## src/rtl/keypad_pkg.sv

```systemverilog
// rtl/keypad_pkg.sv - shared keypad constants, key-code map and FSM states
package keypad_pkg;

  localparam int NUM_ROWS = 4;
  localparam int NUM_COLS = 4;

  localparam logic [3:0] KEY_A    = 4'd10;
  localparam logic [3:0] KEY_B    = 4'd11;
  localparam logic [3:0] KEY_C    = 4'd12;
  localparam logic [3:0] KEY_D    = 4'd13;
  localparam logic [3:0] KEY_STAR = 4'd14;
  localparam logic [3:0] KEY_HASH = 4'd15;

  typedef enum logic [1:0] {IDLE, PRESS_WAIT, PRESSED, RELEASE_WAIT} kp_state_e;

  // Physical [row][col] position to key code.
  function automatic logic [3:0] key_code(input logic [1:0] r, input logic [1:0] c);
    logic [3:0] code;
    case ({r, c})
      4'h0: code = 4'd1;
      4'h1: code = 4'd2;
      4'h2: code = 4'd3;
      4'h3: code = KEY_A;
      4'h4: code = 4'd4;
      4'h5: code = 4'd5;
      4'h6: code = 4'd6;
      4'h7: code = KEY_B;
      4'h8: code = 4'd7;
      4'h9: code = 4'd8;
      4'hA: code = 4'd9;
      4'hB: code = KEY_C;
      4'hC: code = KEY_STAR;
      4'hD: code = 4'd0;
      4'hE: code = KEY_HASH;
      default: code = KEY_D;
    endcase
    return code;
  endfunction

endpackage

```

## src/rtl/keypad_scanner_if.sv

```systemverilog
// rtl/keypad_scanner_if.sv - keypad pins and debounced key outputs
interface keypad_scanner_if;
  logic [3:0] row;
  logic [3:0] col;
  logic [7:0] key;
  logic       button_pressed;

  modport master (output row, output key, output button_pressed, input col);
  modport slave  (input row, input key, input button_pressed, output col);
endinterface

```

## src/rtl/keypad_sync.sv

```systemverilog
// rtl/keypad_sync.sv - 2-flop 4-bit synchronizer, resets to all ones
module keypad_sync (
  input  logic       hwclk,
  input  logic       reset_n,
  input  logic [3:0] d,
  output logic [3:0] q
);

  logic [3:0] meta;

  // Two-stage capture of the asynchronous column lines; idle (pulled-up) value on reset.
  always_ff @(posedge hwclk or negedge reset_n) begin
    if (!reset_n) begin
      meta <= '1;
      q    <= '1;
    end else begin
      meta <= d;
      q    <= meta;
    end
  end

endmodule

```

## src/rtl/keypad_scanner.sv

```systemverilog
// rtl/keypad_scanner.sv - 4x4 keypad row scan, frame candidate and debounce FSM
module keypad_scanner
  import keypad_pkg::*;
#(
  parameter int SCAN_DIV        = 12000,
  parameter int DEBOUNCE_FRAMES = 5
) (
  input  logic              hwclk,
  input  logic              reset_n,
  keypad_scanner_if.master  kp
);

  localparam int DW = (SCAN_DIV > 1) ? $clog2(SCAN_DIV) : 1;
  localparam int CW = $clog2(DEBOUNCE_FRAMES + 1);
  localparam logic [DW-1:0] DWELL_LAST = DW'(SCAN_DIV - 1);
  localparam logic [CW-1:0] CNT_TARGET = CW'(DEBOUNCE_FRAMES);
  localparam logic [CW-1:0] CNT_ONE    = CW'(1);
  localparam logic [CW-1:0] CNT_MAX    = '1;

  logic [3:0]    col_sync;
  logic [DW-1:0] dwell_cnt;
  logic [1:0]    row_idx;
  logic [3:0]    row_q;
  logic          acc_valid;
  logic [3:0]    acc_code;
  logic          samp_valid;
  logic [3:0]    samp_code;
  logic          sample_now, frame_end;
  logic          cand_valid;
  logic [3:0]    cand_code;
  kp_state_e     state, state_n;
  logic [CW-1:0] cnt, cnt_n, cnt_inc;
  logic [3:0]    latch_code, latch_n;
  logic [3:0]    key_q, key_n;
  logic          bp_q, bp_n;

  keypad_sync u_sync (
    .hwclk   (hwclk),
    .reset_n (reset_n),
    .d       (kp.col),
    .q       (col_sync)
  );

  assign sample_now = (dwell_cnt == DWELL_LAST);
  assign frame_end  = sample_now && (row_idx == 2'(NUM_ROWS - 1));
  // Earlier rows in the frame win; the current row only counts if none did.
  assign cand_valid = acc_valid | samp_valid;
  assign cand_code  = acc_valid ? acc_code : samp_code;
  assign cnt_inc    = (cnt == CNT_MAX) ? cnt : cnt + CNT_ONE;

  assign kp.row            = row_q;
  assign kp.key            = {4'b0000, key_q};
  assign kp.button_pressed = bp_q;

  // Lowest active column of the currently driven row.
  always_comb begin
    samp_valid = 1'b0;
    samp_code  = 4'd0;
    for (int c = NUM_COLS - 1; c >= 0; c--) begin
      if (!col_sync[c]) begin
        samp_valid = 1'b1;
        samp_code  = key_code(row_idx, 2'(c));
      end
    end
  end

  // Free-running row scan and per-frame accumulation of the first active key.
  always_ff @(posedge hwclk or negedge reset_n) begin
    if (!reset_n) begin
      dwell_cnt <= '0;
      row_idx   <= 2'd0;
      row_q     <= 4'b1110;
      acc_valid <= 1'b0;
      acc_code  <= 4'd0;
    end else if (sample_now) begin
      dwell_cnt <= '0;
      row_idx   <= row_idx + 2'd1;
      row_q     <= {row_q[2:0], row_q[3]};
      if (row_idx == 2'd0 || !acc_valid) begin
        acc_valid <= samp_valid;
        acc_code  <= samp_code;
      end
    end else begin
      dwell_cnt <= dwell_cnt + DW'(1);
    end
  end

  // Debounce state register and registered key outputs.
  always_ff @(posedge hwclk or negedge reset_n) begin
    if (!reset_n) begin
      state      <= IDLE;
      cnt        <= '0;
      latch_code <= 4'd0;
      key_q      <= 4'd0;
      bp_q       <= 1'b0;
    end else begin
      state      <= state_n;
      cnt        <= cnt_n;
      latch_code <= latch_n;
      key_q      <= key_n;
      bp_q       <= bp_n;
    end
  end

  // Debounce next-state logic, evaluated once per frame end.
  always_comb begin
    state_n = state;
    cnt_n   = cnt;
    latch_n = latch_code;
    key_n   = key_q;
    bp_n    = bp_q;
    if (frame_end) begin
      case (state)
        IDLE: begin
          if (cand_valid) begin
            latch_n = cand_code;
            if (CNT_ONE >= CNT_TARGET) begin
              state_n = PRESSED;
              cnt_n   = '0;
              key_n   = cand_code;
              bp_n    = 1'b1;
            end else begin
              state_n = PRESS_WAIT;
              cnt_n   = CNT_ONE;
            end
          end
        end
        PRESS_WAIT: begin
          if (!cand_valid) begin
            state_n = IDLE;
            cnt_n   = '0;
          end else if (cand_code != latch_code) begin
            cnt_n   = CNT_ONE;
            latch_n = cand_code;
          end else if (cnt_inc >= CNT_TARGET) begin
            state_n = PRESSED;
            cnt_n   = '0;
            key_n   = latch_code;
            bp_n    = 1'b1;
          end else begin
            cnt_n = cnt_inc;
          end
        end
        PRESSED: begin
          if (!cand_valid) begin
            if (CNT_ONE >= CNT_TARGET) begin
              state_n = IDLE;
              bp_n    = 1'b0;
            end else begin
              state_n = RELEASE_WAIT;
              cnt_n   = CNT_ONE;
            end
          end
        end
        RELEASE_WAIT: begin
          if (cand_valid) begin
            state_n = PRESSED;
            cnt_n   = '0;
          end else if (cnt_inc >= CNT_TARGET) begin
            state_n = IDLE;
            cnt_n   = '0;
            bp_n    = 1'b0;
          end else begin
            cnt_n = cnt_inc;
          end
        end
        default: begin
          state_n = IDLE;
          cnt_n   = '0;
        end
      endcase
    end
  end

endmodule

```

## src/flat_wrapper.sv

```systemverilog
// flat-port wrapper written by rule: the top's interface ports become plain ports
module keypad_scanner_flat import keypad_pkg::*;
#(
  parameter int SCAN_DIV        = 12000,
  parameter int DEBOUNCE_FRAMES = 5
)
  (hwclk, reset_n, kp_row, kp_key, kp_button_pressed, kp_col);
  keypad_scanner_if kp_i ();
  input  logic hwclk;
  input  logic reset_n;
  output wire logic [$bits(kp_i.row)-1:0] kp_row;
  output wire logic [$bits(kp_i.key)-1:0] kp_key;
  output wire logic [$bits(kp_i.button_pressed)-1:0] kp_button_pressed;
  input wire logic [$bits(kp_i.col)-1:0] kp_col;
  assign kp_row = kp_i.row;
  assign kp_key = kp_i.key;
  assign kp_button_pressed = kp_i.button_pressed;
  assign kp_i.col = kp_col;
  keypad_scanner #(.SCAN_DIV(SCAN_DIV), .DEBOUNCE_FRAMES(DEBOUNCE_FRAMES)) u_core (.hwclk(hwclk), .reset_n(reset_n), .kp(kp_i));
endmodule
```

## config.mk

```make
export PLATFORM = asap7
export DESIGN_NAME = keypad_scanner_flat
export DESIGN_NICKNAME = d
export VERILOG_FILES = /design/src/rtl/keypad_pkg.sv /design/src/rtl/keypad_scanner_if.sv /design/src/rtl/keypad_sync.sv /design/src/rtl/keypad_scanner.sv /design/src/flat_wrapper.sv
export SDC_FILE = /design/constraint.sdc
export NUM_CORES = 1
export LEC_CHECK = 0
export BUFFER_PORTS_ARGS = -buffer_cell BUFx2_ASAP7_75t_R
export CAP_MARGIN = 0
export CORE_ASPECT_RATIO = 0.7
export CORE_MARGIN = 1
export CORE_UTILIZATION = 25
export CORNER = WC
export DETAILED_ROUTE_END_ITERATION = 8
export MAX_ROUTING_LAYER = M5
export PLACE_DENSITY = 0.43
export SLEW_MARGIN = 25
export SYNTH_ARGS = -nofsm -noshare
export SYNTH_HDL_FRONTEND = slang
export SYNTH_SLANG_ARGS = --single-unit
```

## constraint.sdc

```tcl
# times in ps, capacitances in fF
create_clock -name hwclk -period 1130 [get_ports hwclk]
set_clock_uncertainty 20 [all_clocks]
set_input_delay 56.5 -clock hwclk [delete_from_list [all_inputs] [get_ports hwclk]]
set_output_delay 56.5 -clock hwclk [all_outputs]
set_load 1 [all_outputs]
```

-- Word level (Yosys, flattened, before mapping)
Index checks and enable logic that the tools add are counted.
- divide/modulo/power cells: 0
- reductions and logical operators: 13
- $lt $le $gt $ge: 1
- eq/ne operators: 20
- multiplexer cells: 40
- add/subtract/negate cells: 3
- multipliers: 0
- bitwise operators: 2
- shifts and indexed selects: 0
- operators with widths (operator ; number):
    4-bit one-hot mux with 4 select lines ; 3
    4-bit two-way mux ; 8
    3-bit two-way mux ; 7
    14-bit by 1-bit adder with 14-bit output, second input constant ; 1
    14-bit equality test, second input constant ; 1
    14-bit two-way mux ; 1
    2-bit two-way mux ; 7
    3-bit one-hot mux with 4 select lines ; 1
    2-bit by 1-bit != test with 1-bit output, second input constant ; 5
    5-bit AND reduction ; 2
    1-bit two-way mux ; 9
    3-bit one-hot mux with 3 select lines ; 1
    2-bit equality test, second input constant ; 4
    2-bit one-hot mux with 4 select lines ; 1
    4-bit one-hot mux with 2 select lines ; 1
    7-bit AND reduction ; 1
    2-bit != test, second input constant ; 3
    3-bit != test, second input constant ; 2
    6-bit AND reduction ; 1
    2-bit by 1-bit equality test with 1-bit output, second input constant ; 2
    2-bit logical NOT ; 2
    4-bit != test ; 1
    2-bit nonzero test ; 2
    3-bit by 1-bit adder with 3-bit output, second input constant ; 1
    other kinds (12) ; 12
- RAM bits: 0
- memories kept: 0
- logic and storage cells: 91
- bits in read-only memories: 0
- bits in registers: 47
- bits in latches: 0

-- Logic depth before layout (Yosys ltp)
Gate-level depths: netlist of the first run.
- depth in word-level cells: 11
- depth in mapped cells: 10
- depth with buffers taken out: 8

-- Hierarchy
From an unflattened synthesis of the first run, not the netlist that was laid out.
- cells, all modules: 290
- area total of the unflattened synthesis: 41.422 um^2
- modules (own cells, without submodules) (module ; cells each ; area an instance (um^2) ; seq. area each (um^2) ; instances):
    keypad_scanner ; 273 ; 37.762 ; 14.784 ; 1
    keypad_sync ; 17 ; 3.660 ; 3.033 ; 1

-- Worst setup path before layout of the first run
OpenSTA, ideal clock, no wires.
- path kind: register to register
- start point: register u_core.dwell_cnt[0]
- end point: register u_core.key_q[0]
- arrival: 548.5 ps
- library setup time: 38.3 ps
- period minus slack after synthesis: 606.8 ps
- slack: 523.2 ps
- required time: 1071.7 ps
- cell stages (with the launch flop): 8
- cell sequence: DFFASRHQNx1 -> OR5x1 -> OR4x2 -> OR3x1 -> OR3x1 -> OR4x2 -> AND2x2 -> AOI21x1
- longest elaborated chain between the ends: 3
- RTL lines (what ; RTL line ; text):
    start, declared ; keypad_scanner.sv:21 ; logic [DW-1:0] dwell_cnt;
    start signal, assigned ; keypad_scanner.sv:84 ; dwell_cnt <= dwell_cnt + DW'(1);
    14-bit equality test ; keypad_scanner.sv:44 ; assign sample_now = (dwell_cnt == DWELL_LAST);
    1-bit logical AND ; keypad_scanner.sv:45 ; assign frame_end = sample_now && (row_idx == 2'(NUM_ROWS - 1));
    5-bit AND reduction (no line) ; - ;
    end signal, assigned ; keypad_scanner.sv:100 ; key_q <= key_n;
    end, declared ; keypad_scanner.sv:34 ; logic [3:0] key_q, key_n;
No other way between the ends.
A chain may end at the register's enable or synchronous reset.

-- Worst setup path in the final report of the first run
- start point: register u_core.dwell_cnt[0]
- end point: register u_core.key_q[3]
Same word-level chain as after synthesis.

==> results of run 1 <==
[power groups by stage]
stage                     clock network [W]    logic, W  registers [W]
after floorplan                           0  0.00000339      0.0000244
after global placement                    0  0.00000415      0.0000247
after detailed placement                  0  0.00000415      0.0000247
after CTS                         0.0000244  0.00000488      0.0000239
after global routing              0.0000254  0.00000525      0.0000239
final                             0.0000236  0.00000487      0.0000239
[final cells by class]
type | count | area (sq um)
timing repair buffer | 31 | 2.26
clock buffer | 8 | 0.933
sequential | 47 | 17.8
tie | 51 | 2.23
fill | 700 | 101
inverter | 28 | 1.24
multi-input combinational | 159 | 16.9
tap | 74 | 2.16
[cells by family after synthesis]
logic type | synth area share
xor gates and xnor gates | 0.0780
DFF | 0.481
AOI/OAI and AO/OA | 0.160
and+or+nand+nor | 0.219
buffers and inverters | 0.0595
other | 0.00236
[synthesized netlist by cell type (8+ instances only)]
library cell   n
OR2x2         10
AOI21x1        9
AND3x1         9
OR3x1         19
AND2x2        13
NOR2x1        11
OAI21x1        8
INVx1         27
OA21x2        19
XNOR2x2        8
XOR2x2        10
NAND2x1       14
DFFASRHQNx1   47
[sequential cells by signal, summed over array words and instances, names as in the netlist]
signal                    cells
u_core.key_q                  4
u_core.state                  2
u_core.acc_valid              1
u_core.kp.row                 4
u_core.latch_code             4
u_core.dwell_cnt             14
u_core.kp.button_pressed      1
u_core.row_idx                2
u_core.u_sync.q               4
u_core.u_sync.meta            4
u_core.cnt                    3
u_core.acc_code               4
[metal layers]
| layer | track usage | vias to the layer above |
|---|---|---|
| M4 | 0.0149 | 15 |
| M6 | - | 0 |
| M3 | 0.0639 | 76 |
| M2 | 0.108 | 1366 |
| M5 | 0.00917 | 0 |
| M1 | - | 924 |
| M7 | - | - |
[metrics by stage]
step	hold slack, ps	cell area [sq um]	worst slack [ps]	power (W)
global placement	43.3	41.4	496	0.0000288
finish	11.2	43.5	485	0.0000524
floorplan	-6.34	39.1	523	0.0000278
global route	10.6	43.5	469	0.0000546
CTS	9.60	43.5	482	0.0000532
detailed placement	43.4	41.4	487	0.0000288
[layout by cell type (no fill, tap or decap)]
cell type and count:
INVx1 27, OR5x1 2, OR2x2 10, DFFASRHQNx1 47
OA21x2 19, OR3x1 19, NOR2x1 11, BUFx4 5
OAI22x1 1, AOI21x1 9, AO221x1 1, AND3x1 9
AO32x1 3, XOR2x2 10, AND2x2 13, OAI21x1 8
OA211x2 2, OR4x1 5, XNOR2x2 8, AO21x1 6
BUFx8 2, NAND2x1 14, AND4x1 1, OA31x2 2
OR4x2 3, TIEHIx1 47, TIELOx1 4, AOI22x1 1
BUFx2 32, OR5x2 2, INVx2 1
[worst max-delay path: stages (launching register included)]
cell	delay, ps
DFFASRHQNx1	122
OR5x1	108
OR4x2	97
OR3x1	57
OR3x1	60
OR4x2	90
AND2x2	42
AOI21x1	17
[worst paths after layout]
| kind | slack (ps) | end |
|---|---|---|
| worst max-delay path | 485 | u_core.key_q[3] |
| worst min-delay path | 11 | u_core.kp.row[1] |
| worst max register to register | 485 | u_core.key_q[3] |
| worst min register to register | 47 | u_core.u_sync.q[0] |
| max in group asynchronous | 887 | u_core.u_sync.meta[0] |
| min in group hwclk | 24 | u_core.u_sync.meta[0] |
==> results.toml, run 1 <==
[critical_path]
r2r-start = "u_core.dwell_cnt[0]"
reg2reg_depth = 7
start_kind = "register"
required_ps = 1163
cp_max_fo = 9
endpoint_kind = "register"
cp-startpoint = "u_core.dwell_cnt[0]"
critical_path_class = "reg -> reg"
crit_arrival_ps = 678

[power_and_ir_drop]
p_int_w = 0.0000367
power_switching_w = 0.0000152
clkPwrFrac = 0.450
peakVddDrop_mv = 0.416
power_leakage_nw = 467
swShare = 0.290
power.share.sequential = 0.457
powerDensity_nw_per_um2 = 1200
p_comb_frac = 0.093

[detailed_routing]
drt_wl_total_um = 633
initialDrtViolationCount = 33
drcViolationCount = 0
top_layer = "M5"
vias = 2381
drt-wirelength-per-cell_um = 1.59
wl_m2_um = 338
antenna_left = 0
wl_m3_um = 254
wl_m4_um = 28
dr.pass1.iters = 3
vias_per_cell = 5.98

[timing]
rsz0062_at_grt = "no"
slew_viol_final = 0
period_share = 0.571
relSlewSlack = 0.358
fmax_ghz = 1.55
fin_tns_setup_ps = 0
worst_slew_pin_slew_ps = 205
setup_viol = 0
hold_viol = 0
period_needed_ps = 645

[cts]
clk_path_buf_depth = 2
cts_tree = "built"
clkSlewWorstSetupHoldPaths_ps = 38
cts_hold_buffers = 16
ctsResizeCount = 0
clkSinkCount = 47
h-tree-depth = 2
cts_inserted_buffers = 5
cts_root_buffer = "BUFx4"
clock_latency_ps = 84
post_cts.repair.setup_buffers = 0

[logic_synthesis]
async_reset_ff_frac = 1.00
yosysUniqueCellTypes = 31
synth_top_area_cell = "DFFASRHQNx1"
ys_ff_latch = 47
yosys-top-cells-area = "DFFASRHQNx1 (48%), OA21x2 (5.2%), OR3x1 (4.5%), XOR2x2 (4.3%), XNOR2x2 (3.5%)"
ys_warn_count = 1
ys.flop_type = "DFFASRHQNx1"
seq_area_frac_synth = 0.481
synth_cells = 246
synth.top_cell.area_share = 0.481
avgSynthCellArea_sq_um = 0.150
synth_area_sq_um = 37.0

[global_routing]
grt_pass1_wl_mm = 1.04
grt_use_total = 0.0517
grt_pass1_vias = 2173
grt_max_degree = 28
grt-ovfl-total = 0

[run]
drv_cap = 0

[die]
die_area_sq_um = 201
start_util = 0.256
die_x_um = 16.5
fp.dieH_um = 12.2
core_sq_um = 145
ios = 19
fp-row-count = 37

[placed_design]
place.gp.congestion = 0.569
io_buffers = 14
hpwl_um = 454
dp_cells = 374

[final_layout]
area_growth_syn_to_layout_pct = 17.7
drive_gt1_frac = 0.336
num_antenna_cells = 0
nets = 329
finalNonFillerCells = 398
finish.utilization = 0.301

[outcome]
outcome = "finished, final reports clean"

[hold_path]
hold_path_class = "in -> async"
No activity file was read; power rests on OpenSTA's default activity.
==> inputs of run 2 (changes only) <==
--- a/config.mk
+++ b/config.mk
@@ -5,6 +5,7 @@
 export SDC_FILE = /design/constraint.sdc
 export NUM_CORES = 1
 export LEC_CHECK = 0
+export ABC_AREA = 1
 export BUFFER_PORTS_ARGS = -buffer_cell BUFx2_ASAP7_75t_R
 export CAP_MARGIN = 0
 export CORE_ASPECT_RATIO = 0.7
@@ -13,7 +14,7 @@
 export CORNER = WC
 export DETAILED_ROUTE_END_ITERATION = 8
 export MAX_ROUTING_LAYER = M5
-export PLACE_DENSITY = 0.43
+export PLACE_DENSITY = 0.44
 export SLEW_MARGIN = 25
 export SYNTH_ARGS = -nofsm -noshare
 export SYNTH_HDL_FRONTEND = slang
==> constraint.sdc (replaced) <==
# times in ps, capacitances in fF
create_clock -name hwclk -period 580 [get_ports hwclk]
set_clock_uncertainty 20 [all_clocks]
set_input_delay 29 -clock hwclk [delete_from_list [all_inputs] [get_ports hwclk]]
set_output_delay 29 -clock hwclk [all_outputs]
set_load 1 [all_outputs]
==> run 2 against run 1 <==
Highest routed layer unchanged. Sequential share of layout area decreased by 4.6 points. First-iteration DRC count down 48%. Combinational power rose to 2.7 times the previous value. Synthesized area grew 8.9%. Cell area up 13%. Power rose by 100%. Clock power grew 95%. Global-route usage up 0.24 points. Die area grew 7.6%. Register-to-register slack got worse by 460 ps. Sequential cell count stayed put. Setup slack worse by 460 ps.
==> results.toml, run 2 <==
[detailed_routing]
drt_wl_total_um = 695
drt-wirelength-per-cell_um = 1.49
drcViolationCount = 0
initialDrtViolationCount = 17
vias = 2606
dr.pass1.iters = 2
vias_per_cell = 5.60
antenna_left = 0

[power_and_ir_drop]
power_leakage_nw = 537
peakVddDrop_mv = 0.942
powerDensity_nw_per_um2 = 2150

[die]
fp-row-count = 39
die_area_sq_um = 217
fp.dieH_um = 12.6
start_util = 0.253
die_x_um = 17.2
ios = 19
core_sq_um = 159

[logic_synthesis]
synth.top_cell.area_share = 0.442
synth_area_sq_um = 40.3
ys_warn_count = 1
synth_cells = 285
synthTopCellsByCount = "DFFASRHQNx1 (47), INVx1 (45), OAI21x1 (29)"
async_reset_ff_frac = 1.00
yosys-top-cells-area = "DFFASRHQNx1 (44%), OAI21x1 (8.4%), NOR2x1 (6.1%), AOI21x1 (5.2%), NAND2x1 (5.2%)"
yosysUniqueCellTypes = 32
yosysMostFrequentCell = "DFFASRHQNx1"
synth_top_area_cell = "DFFASRHQNx1"
ys.flop_type = "DFFASRHQNx1"
seq_area_frac_synth = 0.442
ys_ff_latch = 47
avgSynthCellArea_sq_um = 0.141

[cts]
clock_latency_ps = 83
clkSlewWorstSetupHoldPaths_ps = 39
cts_tree = "built"
cts_root_buffer = "BUFx4"
clk_path_buf_depth = 2
h-tree-depth = 2
clkSinkCount = 47
cts_inserted_buffers = 5

[global_routing]
grt_use_total = 0.0541
grt_pass1_wl_mm = 1.16
grt-ovfl-total = 0
grt_pass1_vias = 2274
grt_max_degree = 14

[critical_path]
cp_max_fo = 8
r2r-start = "u_core.u_sync.q[2]"
cpLargestDelayFamily = "compound AO/OA/AOI/OAI gates"
crit_arrival_ps = 592
start_kind = "register"
required_ps = 615
cp-startpoint = "u_core.u_sync.q[2]"
crit_chain = "BUFx3 -> OAI21x1 -> NOR2x1 -> OAI21x1 -> AOI21x1 -> XOR2x2 -> OAI21x1 -> NOR2x2 -> BUFx4f -> NOR2x1 -> OR2x2 -> OAI21x1"
critical_path_class = "reg -> reg"
endpoint_kind = "register"
crit_buf_inv = 2
crit_slowest_cell = "DFFASRHQNx1"
slowest_delay_ps = 115
critical_path.most_common_cell = "OAI21x1"

[placed_design]
place.gp.congestion = 0.563
hpwl_um = 558
io_buffers = 14
dp_cells = 433

[final_layout]
finalNonFillerCells = 465
area_growth_syn_to_layout_pct = 21.7
drive_gt1_frac = 0.251
num_antenna_cells = 0
layout_common_cells = "BUFx2 (47), DFFASRHQNx1 (47), TIEHIx1 (47), INVx1 (45), OAI21x1 (29)"
regMostFlops = "u_core.dwell_cnt"
nets = 392
largest_reg_flops = 14

[timing]
relSlewSlack = 0.622
worst_slew_pin_slew_ps = 121
fin_tns_setup_ps = 0
period_needed_ps = 557
rsz0062_at_grt = "no"
fmax_ghz = 1.79
slew_viol_final = 0
hold_viol = 0
setup_viol = 0
period_share = 0.961

[run]
drv_cap = 0

[outcome]
outcome = "finished, final reports clean"

[hold_path]
hold_path_class = "in -> async"
run 2: worst paths after layout:
check	end	slack [ps]	cells after the start
max	u_core.kp.button_pressed	23	12
min	u_core.dwell_cnt[1]	15	5
max reg2reg	u_core.kp.button_pressed	23	12
min reg2reg	u_core.u_sync.q[3]	42	1
max in group asynchronous	u_core.acc_code[2]	338	8
min in group hwclk	u_core.u_sync.meta[2]	24	5
run 2: report_power, final:
group | switching, W | total [W] | internal (W)
combinational | 0.00000793 | 0.0000130 | 0.00000460
sequential | 0.000000544 | 0.0000463 | 0.0000456
clock | 0.0000235 | 0.0000461 | 0.0000226
run 2: area by class of cell:
class	count	area, sq um
clock buffer	8	0.933
fill	782	110
timing repair buffer	54	4.40
tap	78	2.27
tie	51	2.23
inverter	50	2.48
multi-input combinational	177	18.9
sequential	47	17.8
run 2: worst min-delay path: cells and delay by family:
family	cells	cell delay, ps
buf+inv	5	136
run 2: kinds of logic (layout without fill, tap and decap cells):
logic type                count (synthesis)  after routing  share of synthesized area
and+or+nand+nor                          99             99                      0.235
AOI/OAI and AO/OA                        65             65                      0.182
buffers and inverters                    59            112                     0.0865
DFF                                      47             47                      0.442
xor gates and xnor gates                 13             13                     0.0517
other                                     2             51                    0.00217
run 2: layer usage:
metal  wire length (um)  GRT usage  up-vias
M7                    0          -        -
M3                  290     0.0683       69
M4                   33     0.0125       15
M6                    0          -        0
M5                   13     0.0101        0
M2                  358      0.114     1471
M1                    -          -     1051
run 2: metrics by stage:
| stage | hold slack (ps) | utilization | total power [W] | setup slack [ps] | cell area [sq um] |
|---|---|---|---|---|---|
| 3_5_place_dp | 15.9 | 0.291 | 0.0000588 | 9.86 | 46.3 |
| 4_1_cts | 15.0 | 0.306 | 0.000107 | 4.78 | 48.7 |
| 2_1_floorplan | -33.8 | - | 0.0000553 | 16.8 | 42.4 |
| 5_1_grt | 16.4 | 0.308 | 0.000110 | 0.336 | 49.0 |
| 3_3_place_gp | 15.9 | 0.288 | 0.0000581 | 16.5 | 45.9 |
| 6_report | 15.2 | 0.308 | 0.000105 | 22.8 | 49.0 |
run 2: repair_timing:
item                       CTS  global route
resized for setup            0             2
setup endpoints to repair    0             5
setup buffers                0             4
hold endpoints to repair    31             0
hold buffers                20             0
==> inputs of run 3 (changes only) <==
--- a/config.mk
+++ b/config.mk
@@ -5,7 +5,7 @@
 export SDC_FILE = /design/constraint.sdc
 export NUM_CORES = 1
 export LEC_CHECK = 0
-export ABC_AREA = 1
+export ABC_AREA = 0
 export BUFFER_PORTS_ARGS = -buffer_cell BUFx2_ASAP7_75t_R
 export CAP_MARGIN = 0
 export CORE_ASPECT_RATIO = 0.7
@@ -15,6 +15,8 @@
 export DETAILED_ROUTE_END_ITERATION = 8
 export MAX_ROUTING_LAYER = M5
 export PLACE_DENSITY = 0.44
+export SETUP_SLACK_MARGIN = 2.0
+export SKIP_LAST_GASP = 1
 export SLEW_MARGIN = 25
 export SYNTH_ARGS = -nofsm -noshare
 export SYNTH_HDL_FRONTEND = slang
==> run 3 against run 2 <==
Cell area decreased by 4.6%. Largest cell class is now flip-flops and latches. Sequential power about the same. Register-to-register slack got worse by 16 ps. Sequential share of layout area increased by 1.8 points. Fmax decreased by 2.8%. Die area decreased by 7.1%. Hold slack got worse by 2.9 ps. Non-clock buffer count increased by 20.
==> results.toml, run 3 (same netlist as run 1, synthesis figures left out) <==
[power_and_ir_drop]
clkPwrFrac = 0.453
swShare = 0.303
power.share.sequential = 0.446
power_switching_w = 0.0000314
p_int_w = 0.0000715
p_comb_frac = 0.101
power_w = 0.000103
power_leakage_nw = 539
powerDensity_nw_per_um2 = 2210
peakVddDrop_mv = 0.910

[critical_path]
crit_arrival_ps = 614
crit_slowest_cell = "DFFASRHQNx1"
critical_path_class = "reg -> reg"
rr_endpoint = "u_core.dwell_cnt[13]"
endpoint_kind = "register"
cp_max_fo = 4
start_kind = "register"
crit_chain = "OR5x1 -> BUFx3 -> OR3x1 -> OR3x1 -> OR2x2 -> OR3x1 -> OR2x2 -> XOR2x2 -> AND2x2"
slowest_delay_ps = 101
reg2reg_depth = 9
reg2reg_slack_ps = 7
r2r-start = "u_core.dwell_cnt[1]"
required_ps = 621
critical_path.most_common_cell = "OR3x1"

[detailed_routing]
wl_m3_um = 262
vias_per_cell = 5.67
dr.pass1.iters = 3
drt-wirelength-per-cell_um = 1.56
drt_wl_total_um = 690
vias = 2502
drcViolationCount = 0
antenna_left = 0
wl_m4_um = 34
wl_m2_um = 383
initialDrtViolationCount = 106

[cts]
clkSlewWorstSetupHoldPaths_ps = 42
clkSinkCount = 47
cts_tree = "built"
h-tree-depth = 2
clk_path_buf_depth = 2
cts_inserted_buffers = 5
clock_latency_ps = 85
cts_root_buffer = "BUFx4"

[placed_design]
hpwl_um = 510
place.gp.congestion = 0.583
place_area_sq_um = 43.9
io_buffers = 14

[global_routing]
grt_use_total = 0.0562
grt_max_degree = 24
grt-ovfl-total = 0
grt_pass1_wl_mm = 1.13
grt_pass1_vias = 2289

[final_layout]
largest_reg_flops = 14
fin_area_sq_um = 46.8
area_growth_syn_to_layout_pct = 26.4
drive_gt1_frac = 0.414
finish.utilization = 0.324
final_common_cell = "BUFx2"
regMostFlops = "u_core.dwell_cnt"
layout_common_cells = "BUFx2 (71), DFFASRHQNx1 (47), TIEHIx1 (47), INVx1 (27)"
num_antenna_cells = 0
nets = 372

[timing]
period_share = 0.988
fmax_ghz = 1.74
worst_slew_pin_slew_ps = 160
slew_viol_final = 0
rsz0062_at_grt = "yes"
hold_viol = 0
relSlewSlack = 0.500
setup_viol = 0
period_needed_ps = 573

[hold_path]
hold_path_class = "in -> async"

[die]
die_x_um = 16.5
ios = 19
fp.dieH_um = 12.2
die_area_sq_um = 201
fp-row-count = 37
start_util = 0.256
core_sq_um = 145

[outcome]
outcome = "finished, final reports clean"

[run]
drv_cap = 0
[run 3: worst max-delay path by stage]
| stage | from | end |
|---|---|---|
| 6_report | u_core.dwell_cnt[1] | u_core.dwell_cnt[13] |
| 5_1_grt | u_core.dwell_cnt[1] | u_core.dwell_cnt[13] |
| 4_1_cts | u_core.dwell_cnt[4] | u_core.key_q[2] |
| 3_5_place_dp | u_core.dwell_cnt[4] | u_core.key_q[3] |
| 3_3_place_gp | u_core.row_idx[0] | u_core.key_q[3] |
| 2_1_floorplan | u_core.dwell_cnt[0] | u_core.key_q[0] |
[run 3: area by class of cell]
cell class              instances  area, sq um
flip-flops and latches         47         17.8
repair buffers                 74         5.50
clock buffers                   7        0.860
clock inverters                 1       0.0875
inverters                      28         1.24
fillers                       681         97.8
tie cells                      51         2.23
multi-input cells             159         16.9
well taps                      74         2.16
[run 3: power groups by stage]
stage | registers (W) | logic, W | clock network (W)
2_1_floorplan | 0.0000475 | 0.00000627 | 0
3_3_place_gp | 0.0000477 | 0.00000870 | 0
3_5_place_dp | 0.0000477 | 0.00000866 | 0
4_1_cts | 0.0000462 | 0.0000104 | 0.0000485
5_1_grt | 0.0000462 | 0.0000112 | 0.0000504
6_report | 0.0000462 | 0.0000104 | 0.0000468
[run 3: critical path, delay by kind of cell, from the launching register on]
kind	cells	cell delay [ps]
xor gates and xnor gates	1	47
DFF	1	101
buffers and inverters	1	40
and+or+nand+nor	7	342
[run 3: timing repair]
item,in CTS,in global routing
gates resized for setup,0,1
hold buffers,20,0
setup buffers,0,5
setup endpoints to repair,0,9
endpoints found under the hold margin,28,0
[run 3: layer usage]
layer,vias up,global-route usage,part of all wire
M5,0,0.00836,0.014
M7,-,-,0
M6,0,-,0
M3,71,0.0677,0.38
M1,1010,-,-
M4,11,0.0153,0.049
M2,1410,0.122,0.56
[run 3: metrics by stage]
stage          TNS (ps)  worst slack (ps)  instances  hold WS, ps
5_1_grt           -10.4             -9.79        441         17.4
6_report              0              6.68        441         12.3
4_1_cts               0              2.82        436         15.6
3_3_place_gp          0              9.99        408         15.9
3_5_place_dp          0              5.12        408         15.9
2_1_floorplan     -96.3             -16.0        295        -33.8
